The PDK used here is ASAP7 with modified .lib files: the timing, capacitance and power values were changed, while the .lef, .gds and wire RC files are unchanged. All results below are for the modified .lib, and differ from what the original PDK gives.

## config.mk

```make
export PLATFORM = asap7
export DESIGN_NAME = qpsk_p2s
export DESIGN_NICKNAME = d
export VERILOG_FILES = /design/src/rtl/qpsk_p2s.sv
export SDC_FILE = /design/constraint.sdc
export NUM_CORES = 1
export LEC_CHECK = 0
export ABC_AREA = 0
export BC_NLDM_LIB_FILES = /design/modified/asap7sc7p5t_AO_RVT_FF_nldm_211120.lib /design/modified/asap7sc7p5t_INVBUF_RVT_FF_nldm_220122.lib /design/modified/asap7sc7p5t_OA_RVT_FF_nldm_211120.lib /design/modified/asap7sc7p5t_SIMPLE_RVT_FF_nldm_211120.lib /design/modified/asap7sc7p5t_SEQ_RVT_FF_nldm_220123.lib
export BUFFER_PORTS_ARGS = -buffer_cell BUFx4_ASAP7_75t_R
export CAP_MARGIN = 20
export CORE_MARGIN = 1.2
export CORE_UTILIZATION = 44
export CORNER = BC
export DETAILED_ROUTE_END_ITERATION = 6
export PLACE_DENSITY_LB_ADDON = 0.2
export SYNTH_ARGS = -nofsm -noshare
export SYNTH_HDL_FRONTEND = slang
export SYNTH_SLANG_ARGS = --single-unit
```

## constraint.sdc

```tcl
# times in ps, capacitances in fF
create_clock -name clk_8megahz -period 430 [get_ports clk_8megahz]
set_clock_uncertainty 5 [all_clocks]
set_input_delay 43 -clock clk_8megahz [delete_from_list [all_inputs] [get_ports clk_8megahz]]
set_output_delay 43 -clock clk_8megahz [all_outputs]
set_load 5 [all_outputs]
```

## src/rtl/qpsk_p2s.sv

```systemverilog
// Re-serialises buffered QPSK (I, Q) symbol pairs into a BIT_DIV-cycle-per-bit stream.
// Latency 1..BIT_DIV cycles from push to first bit; sym_ready drops when the FIFO is full and extra symbols are dropped with a sticky overflow.
module qpsk_p2s #(
    parameter int BIT_DIV    = 4,
    parameter int FIFO_DEPTH = 4,
    parameter int I_FIRST    = 1
) (
    input  logic clk_8megahz,
    input  logic rst,
    input  logic sym_valid,
    input  logic sym_i,
    input  logic sym_q,
    output logic sym_ready,
    output logic binary_data,
    output logic bit_valid,
    output logic bit_strobe,
    output logic overflow,
    output logic underrun
);

    localparam int CNTW = (BIT_DIV > 1) ? $clog2(BIT_DIV) : 1;
    localparam int PW   = $clog2(FIFO_DEPTH);
    localparam int CW   = PW + 1;

    localparam logic [1:0] S_IDLE   = 2'd0;
    localparam logic [1:0] S_FIRST  = 2'd1;
    localparam logic [1:0] S_SECOND = 2'd2;

    logic [CNTW-1:0] cnt;
    logic            bit_end;
    logic [1:0]      mem [FIFO_DEPTH];
    logic [PW-1:0]   wr_ptr;
    logic [PW-1:0]   rd_ptr;
    logic [CW-1:0]   count;
    logic            fifo_empty;
    logic            push;
    logic            pop;
    logic [1:0]      head;
    logic            head_first;
    logic            head_second;
    logic [1:0]      state;
    logic            second_bit;

    assign bit_end     = (cnt == CNTW'(BIT_DIV - 1));
    assign sym_ready   = (count < CW'(FIFO_DEPTH));
    assign fifo_empty  = (count == '0);
    assign push        = sym_valid && sym_ready;
    assign pop         = bit_end && !fifo_empty && (state != S_FIRST);
    assign head        = mem[rd_ptr];
    assign head_first  = (I_FIRST != 0) ? head[1] : head[0];
    assign head_second = (I_FIRST != 0) ? head[0] : head[1];

    // Free-running bit timer; never gated so the bit grid stays fixed.
    always_ff @(posedge clk_8megahz) begin
        if (rst) begin
            cnt <= '0;
        end else if (bit_end) begin
            cnt <= '0;
        end else begin
            cnt <= cnt + CNTW'(1);
        end
    end

    always_ff @(posedge clk_8megahz) begin
        if (push) begin
            mem[wr_ptr] <= {sym_i, sym_q};
        end
    end

    always_ff @(posedge clk_8megahz) begin
        if (rst) begin
            wr_ptr <= '0;
            rd_ptr <= '0;
            count  <= '0;
        end else begin
            if (push) begin
                wr_ptr <= wr_ptr + PW'(1);
            end
            if (pop) begin
                rd_ptr <= rd_ptr + PW'(1);
            end
            case ({push, pop})
                2'b10:   count <= count + CW'(1);
                2'b01:   count <= count - CW'(1);
                default: count <= count;
            endcase
        end
    end

    always_ff @(posedge clk_8megahz) begin
        if (rst) begin
            state       <= S_IDLE;
            second_bit  <= 1'b0;
            binary_data <= 1'b0;
            bit_valid   <= 1'b0;
            bit_strobe  <= 1'b0;
            overflow    <= 1'b0;
            underrun    <= 1'b0;
        end else begin
            bit_strobe <= 1'b0;
            underrun   <= 1'b0;
            if (sym_valid && !sym_ready) begin
                overflow <= 1'b1;
            end
            if (bit_end) begin
                case (state)
                    S_FIRST: begin
                        state       <= S_SECOND;
                        binary_data <= second_bit;
                        bit_strobe  <= 1'b1;
                    end
                    S_IDLE, S_SECOND: begin
                        if (!fifo_empty) begin
                            state       <= S_FIRST;
                            binary_data <= head_first;
                            second_bit  <= head_second;
                            bit_valid   <= 1'b1;
                            bit_strobe  <= 1'b1;
                        end else begin
                            // Leaving SECOND with nothing queued ends the stream.
                            underrun    <= (state == S_SECOND);
                            state       <= S_IDLE;
                            binary_data <= 1'b0;
                            bit_valid   <= 1'b0;
                        end
                    end
                    default: begin
                        state       <= S_IDLE;
                        binary_data <= 1'b0;
                        bit_valid   <= 1'b0;
                    end
                endcase
            end
        end
    end

endmodule
```

## asap7_excerpts/config.mk

```make
# From asap7/config.mk (excerpt)
# The design's config.mk overrides what is set with ?=.
export DONT_USE_CELLS          = *x1p*_ASAP7* *xp*_ASAP7*
export DONT_USE_CELLS          += SDF* ICG*
export PLACE_DENSITY ?= 0.60
export MIN_ROUTING_LAYER       ?= M2
export MIN_CLK_ROUTING_LAYER   ?= M4
export MAX_ROUTING_LAYER       ?= M7
```

## asap7_excerpts/tech.lef

```lef
# From asap7/lef/asap7_tech_1x_201209.lef (excerpt)
LAYER M1
  TYPE ROUTING ;
  DIRECTION VERTICAL ;
  PITCH 0.036 ;
  WIDTH 0.018 ;
END M1
LAYER M2
  TYPE ROUTING ;
  DIRECTION HORIZONTAL ;
  WIDTH 0.018 ;
  PITCH 0.045 0.036 ;
END M2
LAYER M3
  TYPE ROUTING ;
  DIRECTION VERTICAL ;
  PITCH 0.036 ;
  WIDTH 0.018 ;
END M3
LAYER M4
  TYPE ROUTING ;
  DIRECTION HORIZONTAL ;
  PITCH 0.048 ;
  WIDTH 0.024 ;
END M4
LAYER M5
  TYPE ROUTING ;
  DIRECTION VERTICAL ;
  PITCH 0.048 ;
  WIDTH 0.024 ;
END M5
LAYER M6
  TYPE ROUTING ;
  DIRECTION HORIZONTAL ;
  PITCH 0.064 ;
  WIDTH 0.032 ;
END M6
LAYER M7
  TYPE ROUTING ;
  DIRECTION VERTICAL ;
  PITCH 0.064 ;
  WIDTH 0.032 ;
  TYPE ROUTING ;
  DIRECTION VERTICAL ;
END M7
# From asap7/lef/asap7sc7p5t_28_R_1x_220121a.lef (excerpt)
SITE asap7sc7p5t
  CLASS CORE ;
  SIZE 0.054 BY 0.270 ;
END asap7sc7p5t
```

## asap7_excerpts/setRC.tcl

```tcl
# From asap7/setRC.tcl (excerpt)
# kohm/um and fF/um, for estimates until the routed wires are extracted.
set_layer_rc -layer M2 -resistance 4.62311E-02 -capacitance 1.84542E-01
set_layer_rc -layer M3 -resistance 3.63251E-02 -capacitance 1.53955E-01
set_layer_rc -layer M4 -resistance 2.03083E-02 -capacitance 1.89434E-01
set_layer_rc -layer M5 -resistance 1.93005E-02 -capacitance 1.71593E-01
set_layer_rc -layer M6 -resistance 1.18619E-02 -capacitance 1.76146E-01
set_layer_rc -layer M7 -resistance 1.25311E-02 -capacitance 1.47030E-01
set_wire_rc -signal -resistance 3.23151E-02 -capacitance 1.73323E-01
set_wire_rc -clock -resistance 5.13971E-02 -capacitance 1.44549E-01
```

## asap7_excerpts/modified/cells.lib

```liberty
/* Modified .lib (not the original ASAP7 values) */
/* Excerpt of the modified library that the flow read. It holds, for a selection of cell families,
   the type with the most instances after synthesis of run 1. Some cells of the worst setup path
   after synthesis of run 1 are included. Delay tables are given for some arcs of that path, cut to
   the rows and columns near its slews and loads. Where several tables fit an arc's edges, the
   slowest sets its delay; tables that set no delay on this path are left out. The other tables are
   samples, cut to their first index points. Units and nominal conditions, the same in each file,
   are given once. Everything else is left out. */
/* /design/modified/asap7sc7p5t_AO_RVT_FF_nldm_211120.lib (modified) */
library (asap7sc7p5t_AO_RVT_FF_nldm_211120) {
  delay_model : table_lookup;
  capacitive_load_unit (1,ff);
  leakage_power_unit : "1pW";
  time_unit : "1ps";
  voltage_unit : "1V";
  input_threshold_pct_fall : 50;
  input_threshold_pct_rise : 50;
  nom_voltage : 0.77;
  output_threshold_pct_fall : 50;
  output_threshold_pct_rise : 50;
  slew_lower_threshold_pct_fall : 10;
  slew_lower_threshold_pct_rise : 10;
  slew_upper_threshold_pct_fall : 90;
  slew_upper_threshold_pct_rise : 90;
  lu_table_template (delay_template_7x7_x1) {
    variable_1 : input_net_transition;
    variable_2 : total_output_net_capacitance;
  }
  cell (AO21x1_ASAP7_75t_R) {
    area : 0.08748;
    leakage_power () {
      value : 64.7919;
    }
    pin (Y) {
      direction : output;
      function : "(A1 * A2) + (B)";
      timing () {
        related_pin : "A1";
        timing_sense : positive_unate;
        timing_type : combinational;
        cell_rise (delay_template_7x7_x1) {
          index_1 ("5, 10, 20");
          index_2 ("0.72, 1.44");
          values ( \
            "20.5502, 24.3413", \
            "22.0134, 25.8107", \
            "24.4361, 28.3028" \
          );
        }
      }
    }
    pin (A1) {
      direction : input;
      capacitance : 0.76881;
    }
    pin (A2) {
      direction : input;
      capacitance : 0.786375;
    }
    pin (B) {
      direction : input;
      capacitance : 0.786734;
    }
  }
}
/* /design/modified/asap7sc7p5t_INVBUF_RVT_FF_nldm_220122.lib (modified) */
library (asap7sc7p5t_INVBUF_RVT_FF_nldm_211120) {
  lu_table_template (delay_template_7x7_x1) {
    variable_1 : input_net_transition;
    variable_2 : total_output_net_capacitance;
  }
  cell (BUFx2_ASAP7_75t_R) {
    area : 0.0729;
    leakage_power () {
      value : 40.0102;
    }
    pin (Y) {
      direction : output;
      function : "A";
      timing () {
        related_pin : "A";
        timing_sense : positive_unate;
        timing_type : combinational;
        cell_rise (delay_template_7x7_x1) {
          index_1 ("5, 10");
          index_2 ("1.44, 2.88");
          values ( \
            "22.9711, 27.111", \
            "25.7312, 29.8606" \
          );
        }
      }
    }
    pin (A) {
      direction : input;
      capacitance : 0.750155;
    }
  }
  cell (INVx1_ASAP7_75t_R) {
    area : 0.04374;
    leakage_power () {
      value : 20.5482;
    }
    pin (Y) {
      direction : output;
      function : "!A";
      timing () {
        related_pin : "A";
        timing_sense : negative_unate;
        timing_type : combinational;
        cell_rise (delay_template_7x7_x1) {
          index_1 ("5, 10, 20");
          index_2 ("0.72, 1.44");
          values ( \
            "5.66287, 7.81609", \
            "7.27438, 9.64965", \
            "9.55497, 12.7101" \
          );
        }
      }
    }
    pin (A) {
      direction : input;
      capacitance : 0.670042;
    }
  }
}
/* /design/modified/asap7sc7p5t_OA_RVT_FF_nldm_211120.lib (modified) */
library (asap7sc7p5t_OA_RVT_FF_nldm_211120) {
  lu_table_template (delay_template_7x7_x1) {
    variable_1 : input_net_transition;
    variable_2 : total_output_net_capacitance;
  }
  power_lut_template (power_template_7x7_x1) {
    variable_1 : input_transition_time;
    variable_2 : total_output_net_capacitance;
  }
  cell (OA21x2_ASAP7_75t_R) {
    area : 0.10206;
    leakage_power () {
      value : 62.7483;
    }
    pin (Y) {
      direction : output;
      function : "(A1 * B) + (A2 * B)";
      internal_power () {
        related_pin : "B";
        when : "(!A1 * A2)";
        rise_power (power_template_7x7_x1) {
          index_1 ("5, 10, 20");
          index_2 ("1.44, 2.88, 5.76");
          values ( \
            "0.267531, 0.279912, 0.293708", \
            "0.260261, 0.27182, 0.28635", \
            "0.254401, 0.262673, 0.267768" \
          );
        }
      }
    }
    pin (A1) {
      direction : input;
      capacitance : 0.686376;
    }
    pin (A2) {
      direction : input;
      capacitance : 0.719824;
    }
    pin (B) {
      direction : input;
      capacitance : 0.706316;
    }
  }
  cell (OAI21x1_ASAP7_75t_R) {
    area : 0.11664;
    pin (Y) {
      direction : output;
      function : "(!A1 * !A2) + (!B)";
      timing () {
        related_pin : "B";
        timing_sense : negative_unate;
        timing_type : combinational;
        when : "(!A1 * A2)";
        cell_fall (delay_template_7x7_x1) {
          index_1 ("40, 80");
          index_2 ("2.88, 5.76, 11.52");
          values ( \
            "30.9714, 42.9107, 62.1251", \
            "39.3765, 54.8043, 79.7739" \
          );
        }
      }
    }
    pin (A1) {
      direction : input;
      capacitance : 1.37552;
    }
    pin (A2) {
      direction : input;
      capacitance : 1.1976;
    }
    pin (B) {
      direction : input;
      capacitance : 1.53057;
    }
  }
}
/* /design/modified/asap7sc7p5t_SIMPLE_RVT_FF_nldm_211120.lib (modified) */
library (asap7sc7p5t_SIMPLE_RVT_FF_nldm_250407) {
  lu_table_template (delay_template_7x7) {
    variable_1 : input_net_transition;
    variable_2 : total_output_net_capacitance;
  }
  power_lut_template (power_template_7x7) {
    variable_1 : input_transition_time;
    variable_2 : total_output_net_capacitance;
  }
  cell (AND2x2_ASAP7_75t_R) {
    area : 0.08748;
    pin (Y) {
      direction : output;
      function : "(A * B)";
      timing () {
        related_pin : "B";
        timing_sense : positive_unate;
        timing_type : combinational;
        cell_rise (delay_template_7x7) {
          index_1 ("10, 20");
          index_2 ("1.44, 2.88");
          values ( \
            "21.61, 24.9857", \
            "25.2099, 28.5838" \
          );
        }
      }
    }
    pin (A) {
      direction : input;
      capacitance : 0.576838;
    }
    pin (B) {
      direction : input;
      capacitance : 0.588551;
    }
  }
  cell (AND3x1_ASAP7_75t_R) {
    area : 0.08748;
    cell_leakage_power : 54.1651;
    leakage_power () {
      value : 54.1651;
    }
    pin (Y) {
      direction : output;
      function : "(A * B * C)";
    }
    pin (A) {
      direction : input;
      capacitance : 0.666388;
    }
    pin (B) {
      direction : input;
      capacitance : 0.624696;
    }
    pin (C) {
      direction : input;
      capacitance : 0.658325;
    }
  }
  cell (NAND2x1_ASAP7_75t_R) {
    area : 0.08748;
    cell_leakage_power : 51.8462;
    leakage_power () {
      value : 51.8462;
    }
    pin (Y) {
      direction : output;
      function : "(!A) + (!B)";
      timing () {
        related_pin : "A";
        timing_sense : negative_unate;
        timing_type : combinational;
        cell_rise (delay_template_7x7) {
          index_1 ("5, 10, 20");
          index_2 ("0.72, 1.44");
          values ( \
            "8.45288, 10.6353", \
            "10.2394, 12.4349", \
            "13.4008, 16.0131" \
          );
        }
      }
      internal_power () {
        related_pin : "B";
        rise_power (power_template_7x7) {
          index_1 ("5, 10");
          index_2 ("0.72, 1.44");
          values ( \
            "0.238273, 0.260509", \
            "0.217319, 0.236611" \
          );
        }
      }
    }
    pin (A) {
      direction : input;
      capacitance : 1.44583;
    }
    pin (B) {
      direction : input;
      capacitance : 1.44794;
    }
  }
  cell (NOR2x1_ASAP7_75t_R) {
    area : 0.08748;
    cell_leakage_power : 32.111;
    leakage_power () {
      value : 32.111;
    }
    pin (Y) {
      direction : output;
      function : "(!A * !B)";
    }
    pin (A) {
      direction : input;
      capacitance : 1.12212;
    }
    pin (B) {
      direction : input;
      capacitance : 1.13732;
    }
  }
  cell (NOR2x2_ASAP7_75t_R) {
    area : 0.1458;
    pin (Y) {
      direction : output;
      function : "(!A * !B)";
      timing () {
        related_pin : "B";
        timing_sense : negative_unate;
        timing_type : combinational;
        cell_rise (delay_template_7x7) {
          index_1 ("40, 80, 160");
          index_2 ("2.88, 5.76");
          values ( \
            "23.6325, 32.767", \
            "30.2326, 42.1887", \
            "38.9531, 54.4628" \
          );
        }
      }
    }
    pin (A) {
      direction : input;
      capacitance : 2.17156;
    }
    pin (B) {
      direction : input;
      capacitance : 2.29338;
    }
  }
  cell (OR3x1_ASAP7_75t_R) {
    area : 0.08748;
    cell_leakage_power : 48.0524;
    leakage_power () {
      value : 48.0524;
    }
    pin (Y) {
      direction : output;
      function : "(A) + (B) + (C)";
      timing () {
        related_pin : "B";
        timing_sense : positive_unate;
        timing_type : combinational;
        cell_fall (delay_template_7x7) {
          index_1 ("20, 40, 80");
          index_2 ("0.72, 1.44, 2.88");
          values ( \
            "37.7577, 42.0512, 49.2117", \
            "43.659, 48.0939, 55.4889", \
            "52.831, 57.4829, 65.0353" \
          );
        }
      }
    }
    pin (A) {
      direction : input;
      capacitance : 0.843267;
    }
    pin (B) {
      direction : input;
      capacitance : 0.791011;
    }
    pin (C) {
      direction : input;
      capacitance : 0.833686;
    }
  }
  cell (XNOR2x2_ASAP7_75t_R) {
    area : 0.16038;
    cell_leakage_power : 112.686;
    leakage_power () {
      value : 112.686;
    }
    pin (Y) {
      direction : output;
      function : "(A * B) + (!A * !B)";
    }
    pin (A) {
      direction : input;
      capacitance : 1.22293;
    }
    pin (B) {
      direction : input;
      capacitance : 1.1462;
    }
  }
  cell (XOR2x2_ASAP7_75t_R) {
    area : 0.16038;
    pin (Y) {
      direction : output;
      function : "(A * !B) + (!A * B)";
      timing () {
        related_pin : "B";
        timing_sense : non_unate;
        timing_type : combinational;
        cell_rise (delay_template_7x7) {
          index_1 ("10, 20, 40, 80");
          index_2 ("1.44, 2.88, 5.76");
          values ( \
            "43.1666, 47.6303, 55.2277", \
            "48.1989, 52.6587, 60.2601", \
            "55.7279, 60.1678, 67.7593", \
            "66.7031, 71.1489, 78.7549" \
          );
        }
      }
    }
    pin (A) {
      direction : input;
      capacitance : 1.12528;
    }
    pin (B) {
      direction : input;
      capacitance : 1.22237;
    }
  }
}
/* /design/modified/asap7sc7p5t_SEQ_RVT_FF_nldm_220123.lib (modified) */
library (asap7sc7p5t_SEQ_RVT_FF_nldm_220123) {
  lu_table_template (delay_template_7x7) {
    variable_1 : input_net_transition;
    variable_2 : total_output_net_capacitance;
  }
  power_lut_template (passive_power_template_7x1) {
    variable_1 : input_transition_time;
  }
  cell (DFFHQNx1_ASAP7_75t_R) {
    area : 0.2916;
    leakage_power () {
      value : 146.177;
    }
    pin (QN) {
      direction : output;
      function : "IQN";
      timing () {
        related_pin : "CLK";
        timing_sense : non_unate;
        timing_type : rising_edge;
        cell_fall (delay_template_7x7) {
          index_1 ("5, 10");
          index_2 ("2.88, 5.76, 11.52");
          values ( \
            "42.8125, 51.9383, 67.1592", \
            "44.3879, 53.5126, 68.7184" \
          );
        }
      }
    }
    pin (CLK) {
      direction : input;
      capacitance : 0.600311;
      internal_power () {
        when : "(!D * !QN)";
        fall_power (passive_power_template_7x1) {
          index_1 ("5, 10, 20");
          values ( \
            "1.1679, 1.15847, 1.15008" \
          );
        }
      }
    }
    pin (D) {
      direction : input;
      capacitance : 0.714552;
    }
    ff (IQN,IQNN) {
      clocked_on : "CLK";
      next_state : "!D";
    }
  }
}
```

Results with the modified .lib:
---- Yosys cells after proc, flatten, opt, wreduce, memory -nomap -nowiden ----
Memory sizes are Yosys's and may differ from the RTL's. A register that Yosys moved wholly into a read port is not among the register bits.
Index checks and enable logic that the tools add are counted.
word-level totals
  logic and storage cells ................. 55
  memory bits (read-only) ................. 0
  output and inout bits ................... 6
  bits in registers ....................... 17
  input port bits ......................... 5
  bits in latches ......................... 0
  memories ................................ 1
  memory bits (writable) .................. 8
cells by class
  reduce and logical (&&, ||, !) cells .... 15
  mux-type cells .......................... 12
  shifts and indexed selects .............. 0
  order comparisons ....................... 1
  $mul .................................... 0
  bitwise logic cells ..................... 4
  add/subtract/negate cells ............... 5
  divide/modulo/power cells ............... 0
  equality and inequality tests ........... 6
memories
  name  words  width  rd ports  clocked after Yosys merged registers in  write ports  line  source
  mem   4      2      1         1                                        1            31    logic [1:0] mem [FIFO_DEPTH];
operator list
  kind                                                                      number
  2-bit by 1-bit adder with 2-bit output (second input constant)            3
  2-bit equality test (second input constant)                               3
  1-bit one-hot mux with 2 select lines                                     3
  3-bit one-hot mux with 2 select lines                                     1
  2-bit OR reduction                                                        3
  1-bit 2-to-1 mux                                                          5
  2-bit by 1-bit equality test with 1-bit output (second input constant)    2
  1-bit logical AND                                                         4
  2-bit 2-to-1 mux                                                          2
  1-bit NOT                                                                 4
  2-bit one-hot mux with 2 select lines                                     1
  4-bit OR reduction                                                        1
  3-bit by 1-bit adder with 3-bit output (second input constant)            1
  3-bit logical NOT                                                         1
  3-bit less-than comparator (second input constant)                        1
  3-bit AND reduction                                                       1
  3-bit by 1-bit subtractor with 3-bit output (second input constant)       1
  1-bit logical NOT                                                         2
  2-bit logical NOT                                                         1
  2-bit by 1-bit inequality test with 1-bit output (second input constant)  1
  2-bit AND reduction                                                       1
  2-bit nonzero test                                                        1

---- Logic depth before layout (Yosys ltp) ----
Gate-level depths: netlist of run 1.
  word-level depth ........................ 6
  mapped depth ............................ 6
  gate-level depth less buffers ........... 5

---- Least setup slack after synthesis of run 1 ----
OpenSTA, ideal clock, no wires.
  kind .................................... reg-to-reg
  start ................................... reg cnt[0]
  end ..................................... reg with a tool-made name
  period minus slack after synthesis ...... 264.1 ps
  cell stages (with the launch flop) ...... 6
  data required time ...................... 409.8 ps
  data arrival time ....................... 243.9 ps
  setup slack ............................. 165.9 ps
  buffers on the path ..................... 0
  setup time .............................. 15.2 ps
  cell sequence ........................... DFFHQNx1 -> NOR2x2 -> OAI21x1 -> OR3x1 -> XOR2x2 -> AND2x2
RTL lines
  item                    line  source
  start, declared         29    logic [CNTW-1:0] cnt;
  start signal, assigned  60    cnt <= cnt + CNTW'(1);

---- Use of the excerpt's cells after synthesis of run 1 ----
instances and area
  library cell     number  total area (sq um)
  DFFHQNx1         27      7.873
  INVx1            17      0.744
  OA21x2           12      1.225
  NAND2x1          12      1.050
  NOR2x1           11      0.962
  AND3x1           8       0.700
  AND2x2           7       0.612
  OR3x1            5       0.437
  OAI21x1          4       0.467
  AO21x1           4       0.350
  XNOR2x2          3       0.481
  BUFx2            3       0.219
  XOR2x2           2       0.321
  NOR2x2           1       0.146
  other types (7)  12      1.400
  total            128     16.986

---- Worst setup path after synthesis of run 1, arc by arc ----
OpenSTA, ideal clock, no wires.
launch
  kind .................................... reg-to-reg
  launch clock arrival .................... 0.0 ps
arc by arc
  library cell  timing arc  transitions   input slew (ps)  fanout  load (fF)  arc delay (ps)
  DFFHQNx1      CLK to QN   rise to fall  0.0              6       6.46       52.2
  NOR2x2        B to Y      fall to rise  42.7             6       4.87       30.5
  OAI21x1       B to Y      rise to fall  40.2             4       3.89       35.2
  OR3x1         B to Y      fall to fall  45.6             3       2.44       54.6
  XOR2x2        B to Y      fall to rise  29.6             1       0.59       49.2
  AND2x2        B to Y      rise to rise  11.6             2       1.43       22.2
at the end point
  data arrival time ....................... 243.9 ps
  data required time ...................... 409.8 ps
  setup slack ............................. 165.9 ps

Results with the modified .lib:
==> flow_summary.toml, run 1 <==
[floorplanning]
fp-row-count = 22
die_height_um = 8.613
die_area_um2 = 74.18
core_area_um2 = 36.57
start_util = 0.4645
die_w_um = 8.613
ios = 11

[clocking]
numCtsBuffers = 3
cts_setup_buffers = 0
clk_path_buf_depth = 2
cts_tree = "built"
path_clk_slew_ps = 63
cts_resized = 0
clk_latency_ps = 73
postCtsHoldBufs = 1
cts_root_buffer = "BUFx2"
cts_max_level = 1
cts.sinks = 27

[grt]
track_usage = 0.04258
gr-total-overflow = 0
grt_pass1_wl_um = 428
grt_pass1_vias = 1009
grt_max_degree = 15

[synthesis]
async_flop_share = 0
seq_area_frac_synth = 0.4635
synth.avg_cell_area_um2 = 0.1327
netlist_area_um2 = 16.99
ys_ff_latch = 27
syn-num-nets = 133
yosysWarnings = 1
dominantRegCellSynth = "DFFHQNx1"
syn_inst = 128
synth_cell_type_count = 21

[drt]
drt_first_pass_iters = 2
via_count = 1062
drtIter0Drc = 6
wl_per_cell_um = 1.299
drc = 0
m4_length_um = 18
m3_length_um = 112
wl_m2_um = 104
drt-vias-per-instance = 5.772
routed_wirelength_um = 239
drtAntennaViolNets = 0

[critical_path]
slowest_delay_ps = 66
worstPathMaxFanout = 6
arrival_ps = 341
ff2ff_setup_slack_ps = 144
slowest_stage = "DFFHQNx1"
critPathRequiredTime_ps = 485
cp-start-kind = "flop"
end_kind = "flop"
path_cells = "NOR2x2 -> OAI21x1 -> OR3x1 -> XOR2x2 -> AND2x2"
critPathKind = "flop to flop"

[timing]
report.final.slew_viol_count = 0
fin_crit_sh = 0.6642
slew_headroom = 0.7876
fin_setup_tns_ps = 0
setup_violations = 0
maxClockFrequency_mhz = 3501
finalCriticalPeriod_ps = 285.6
rsz0062_at_grt = "false"
tightest_slew_ps = 67.98
hold_violations = 0

[cells_and_area]
final_util = 0.5307
mostFrequentLayoutCells = "DFFHQNx1 (27), INVx1 (18), NAND2x1 (12), OA21x2 (12), NOR2x1 (11)"
area_delta_synth_final_pct = 14.25
final_common_cell = "DFFHQNx1"
antennaDiodeCount = 0
nets = 146
drive_above_1_share = 0.3214

[place]
routabilityCongestion = 0.4776
place_hpwl_um = 182.7
numPortBuffers = 10

[power_and_ir_drop]
clock_power_share = 0.146
power.internal_mw = 0.2332
p_seq_frac = 0.669
power_frac_comb = 0.185
p_switching_mw = 0.06548
ir_drop_v = 0.004199
swShare = 0.2192
p_leak_nw = 8.988
cellPowerDensity_nw_per_um2 = 15390

[worst_hold_path]
hold_path_class = "primary input to flop"

[outcome]
status = "finished, final reports clean"

[flow_run]
drv_cap = 0
-- routing by layer --
metal  share of wire  GRT usage
M6                 0          0
M2              0.44    0.09712
M5             0.021    0.01248
M3              0.47    0.08149
M4             0.075    0.01580
M7                 0          0
-- through the flow --
stage          instances  worst slack (ps)  total power [mW]  cell area (um2)  hold slack, ps
2_1_floorplan        128             165.9            0.2517            16.99           46.46
3_3_place_gp         179             159.7            0.2574            19.07           48.51
3_5_place_dp         179             155.5            0.2581            19.07           48.82
4_1_cts              184             144.4            0.3004            19.41           5.614
5_1_grt              184             135.2            0.3063            19.41           2.417
6_report             184             144.4            0.2987            19.41           6.481
-- critical path: cells and delay by family (launching register included) --
kind             cells  cell delay, ps
AND/OR/NAND/NOR      3             112
flip-flops           1              66
XOR/XNOR             1              50
AO/OA/AOI/OAI        1              38
-- cells in the mapped netlist (2+ instances only) --
cell / number / share of area
INVx1: 17 / 0.044
OA211x2: 4 / 0.027
NAND2x1: 12 / 0.062
AO21x1: 4 / 0.021
NOR2x1: 11 / 0.057
OA21x2: 12 / 0.072
DFFHQNx1: 27 / 0.46
XNOR2x2: 3 / 0.028
OR4x1: 3 / 0.018
OAI21x1: 4 / 0.027
OR3x1: 5 / 0.026
XOR2x2: 2 / 0.019
BUFx2: 3 / 0.013
AND2x2: 7 / 0.036
AND3x1: 8 / 0.041
-- cells by family (layout without fill, tap and decap cells) --
family          after synthesis  in the layout  share of synthesized area
xor+xnor                      5              5                    0.04721
buf+inv                      20             32                    0.05665
compound gates               26             26                     0.1648
flops                        27             27                     0.4635
simple gates                 50             50                     0.2678
-- flip-flops by register name, indices dropped and copies added (netlist names), 2 cells and up, named ones only --
register / count
state: 2
mem: 8
rd_ptr: 2
cnt: 2
wr_ptr: 2
count: 3
-- power groups by stage --
stage | Clock, mW | Sequential (mW) | Combinational, mW
finish | 0.0438 | 0.200 | 0.0552
CTS | 0.0449 | 0.200 | 0.0555
detailed placement | 0 | 0.203 | 0.0550
global route | 0.0472 | 0.201 | 0.0578
global placement | 0 | 0.203 | 0.0545
floorplan | 0 | 0.202 | 0.0497
-- area by class of cell --
class                   count  area (um2)
repair buffers             11       1.094
multi-input cells          81       8.150
inverters                  17      0.7436
flip-flops and latches     27       7.873
fillers                   205       17.16
well taps                  44       1.283
clock inverters             1     0.04374
clock buffers               3      0.2187
-- path summary, 6_finish.rpt --
check,start,end,cells after the start
setup / recovery,cnt[0],flop,5
setup reg to reg,cnt[0],flop,5
hold / removal,sym_i,mem[1][1],2
hold reg to reg,second_bit,second_bit,2
(Power assumes the default switching activity.)
==> run 2: changes to the inputs <==
- clock period: 430 -> 298 ps (I/O delays scaled with it)
Results with the modified .lib:
==> run 2 against run 1 <==
Sequential share of layout area is 0.30 points lower. Flip-flop and latch count stayed put. Clock power is 44% higher. Worst setup slack worse by 130 ps. Register-to-register slack worse by 130 ps. Final area is 0.75% higher. Count of clock-buffer cells in the layout stayed put. Via count is 0.56% lower. Non-clock buffer count is 2 higher. Total power is 44% higher. First-iteration DRC count grew to 3.3 times the previous value. Fmax hardly changed.
==> flow_summary.toml, run 2 (same netlist as run 1, synthesis figures left out) <==
[floorplanning]
core_area_um2 = 36.57
start_util = 0.4645
fp-row-count = 22
ios = 11
die_height_um = 8.613
die_w_um = 8.613
die_area_um2 = 74.18

[timing]
rsz0062_at_grt = "false"
maxClockFrequency_mhz = 3499
report.final.slew_viol_count = 0
whs_ps = 6.682
fin_setup_tns_ps = 0
hold_violations = 0
finalCriticalPeriod_ps = 285.8
setup_violations = 0
setup_ws_ps = 12.18
tightest_slew_ps = 69.21
slew_headroom = 0.7837
fin_crit_sh = 0.9591

[grt]
grt_pass1_wl_um = 404
gr-total-overflow = 0
grt_pass1_vias = 979
grt_max_degree = 15
track_usage = 0.04032

[drt]
drtAntennaViolNets = 0
drt_first_pass_iters = 2
drtIter0Drc = 20
routed_wirelength_um = 238
via_count = 1056
drt-vias-per-instance = 5.677
drc = 0
wl_per_cell_um = 1.280

[clocking]
numCtsBuffers = 3
cts_root_buffer = "BUFx2"
cts_max_level = 1
cts_resized = 0
cts.sinks = 27
cts_tree = "built"
clk_latency_ps = 73
clk_path_buf_depth = 2
path_clk_slew_ps = 63

[critical_path]
startpoint = "cnt[0]"
end_kind = "flop"
reg2reg_from = "cnt[0]"
arrival_ps = 341
cp-start-kind = "flop"
critPathKind = "flop to flop"
critPathRequiredTime_ps = 353
worstPathMaxFanout = 6

[power_and_ir_drop]
clock_power_share = 0.146
p_seq_frac = 0.668
p_leak_nw = 9.028
p_switching_mw = 0.09421
power_frac_comb = 0.186
swShare = 0.2185
power.internal_mw = 0.3370
cellPowerDensity_nw_per_um2 = 22060
ir_drop_v = 0.005470
power_mw = 0.4312

[place]
routabilityCongestion = 0.4763
place_ws_ps = 22.90
place_hpwl_um = 180.4
dpl_cell_area_um2 = 19.07
numPortBuffers = 10

[cells_and_area]
nets = 148
top_register = "mem"
area_delta_synth_final_pct = 15.11
final_common_cell = "DFFHQNx1"
antennaDiodeCount = 0
multiInputGateArea_um2 = 8.150
mostFrequentLayoutCells = "DFFHQNx1 (27), INVx1 (18), NAND2x1 (12), OA21x2 (12), NOR2x1 (11)"
final_cell_area_um2 = 19.55
nFillCells = 200
largest_register_ffs = 8
seqCellArea_um2 = 7.873
top_regs = "mem x8, count x3"
drive_above_1_share = 0.3310

[flow_run]
drv_cap = 0

[worst_hold_path]
hold_start = "rst"
hold_path_class = "primary input to flop"

[outcome]
status = "finished, final reports clean"
==> run 2: per-layer routing <==
layer  vias to the layer above  routed length [um]  GRT usage
M7                           -                   0          0
M6                           0                   0          0
M5                           0                   6    0.01134
M4                           7                  16    0.01580
M3                          34                 112    0.07814
M2                         565                 103    0.09060
M1                         450                   -          -
==> run 2: final timing paths <==
kind	cells past startpoint	end	slack (ps)
setup / recovery	5	rd_ptr[1]	12
hold / removal	3	count[1]	7
setup reg to reg	5	rd_ptr[1]	12
hold reg to reg	2	second_bit	49
==> run 2: power groups by stage <==
stage               clock (mW)  sequential [mW]  combinational (mW)
floorplan                    0            0.291              0.0717
global placement             0            0.293              0.0786
detailed placement           0            0.293              0.0791
CTS                     0.0647            0.289              0.0803
global route            0.0688            0.291              0.0839
finish                  0.0630            0.288              0.0801
==> run 2: repair_timing <==
action,in CTS,in global routing
hold buffers,3,0
endpoints found under the hold margin,14,0
setup buffers,0,0
==> run 2: cell type report <==
type | count | share of cell area
multi-input combinational | 81 | 0.4169
sequential | 27 | 0.4027
tap | 44 | 0.06562
timing repair buffer | 13 | 0.06339
inverter | 17 | 0.03803
clock buffer | 3 | 0.01119
clock inverter | 1 | 0.002237
==> run 2: stage by stage <==
stage,utilization,cells
finish,0.5347,186
global route,0.5347,186
CTS,0.5347,186
detailed placement,0.5215,179
global placement,0.5215,179
floorplan,-,128
==> run 2: worst max-delay path: stages, from the launching register on <==
cell and delay, ps:
DFFHQNx1 66, NOR2x2 33, OAI21x1 38, OR3x1 56, XOR2x2 50, AND2x2 23
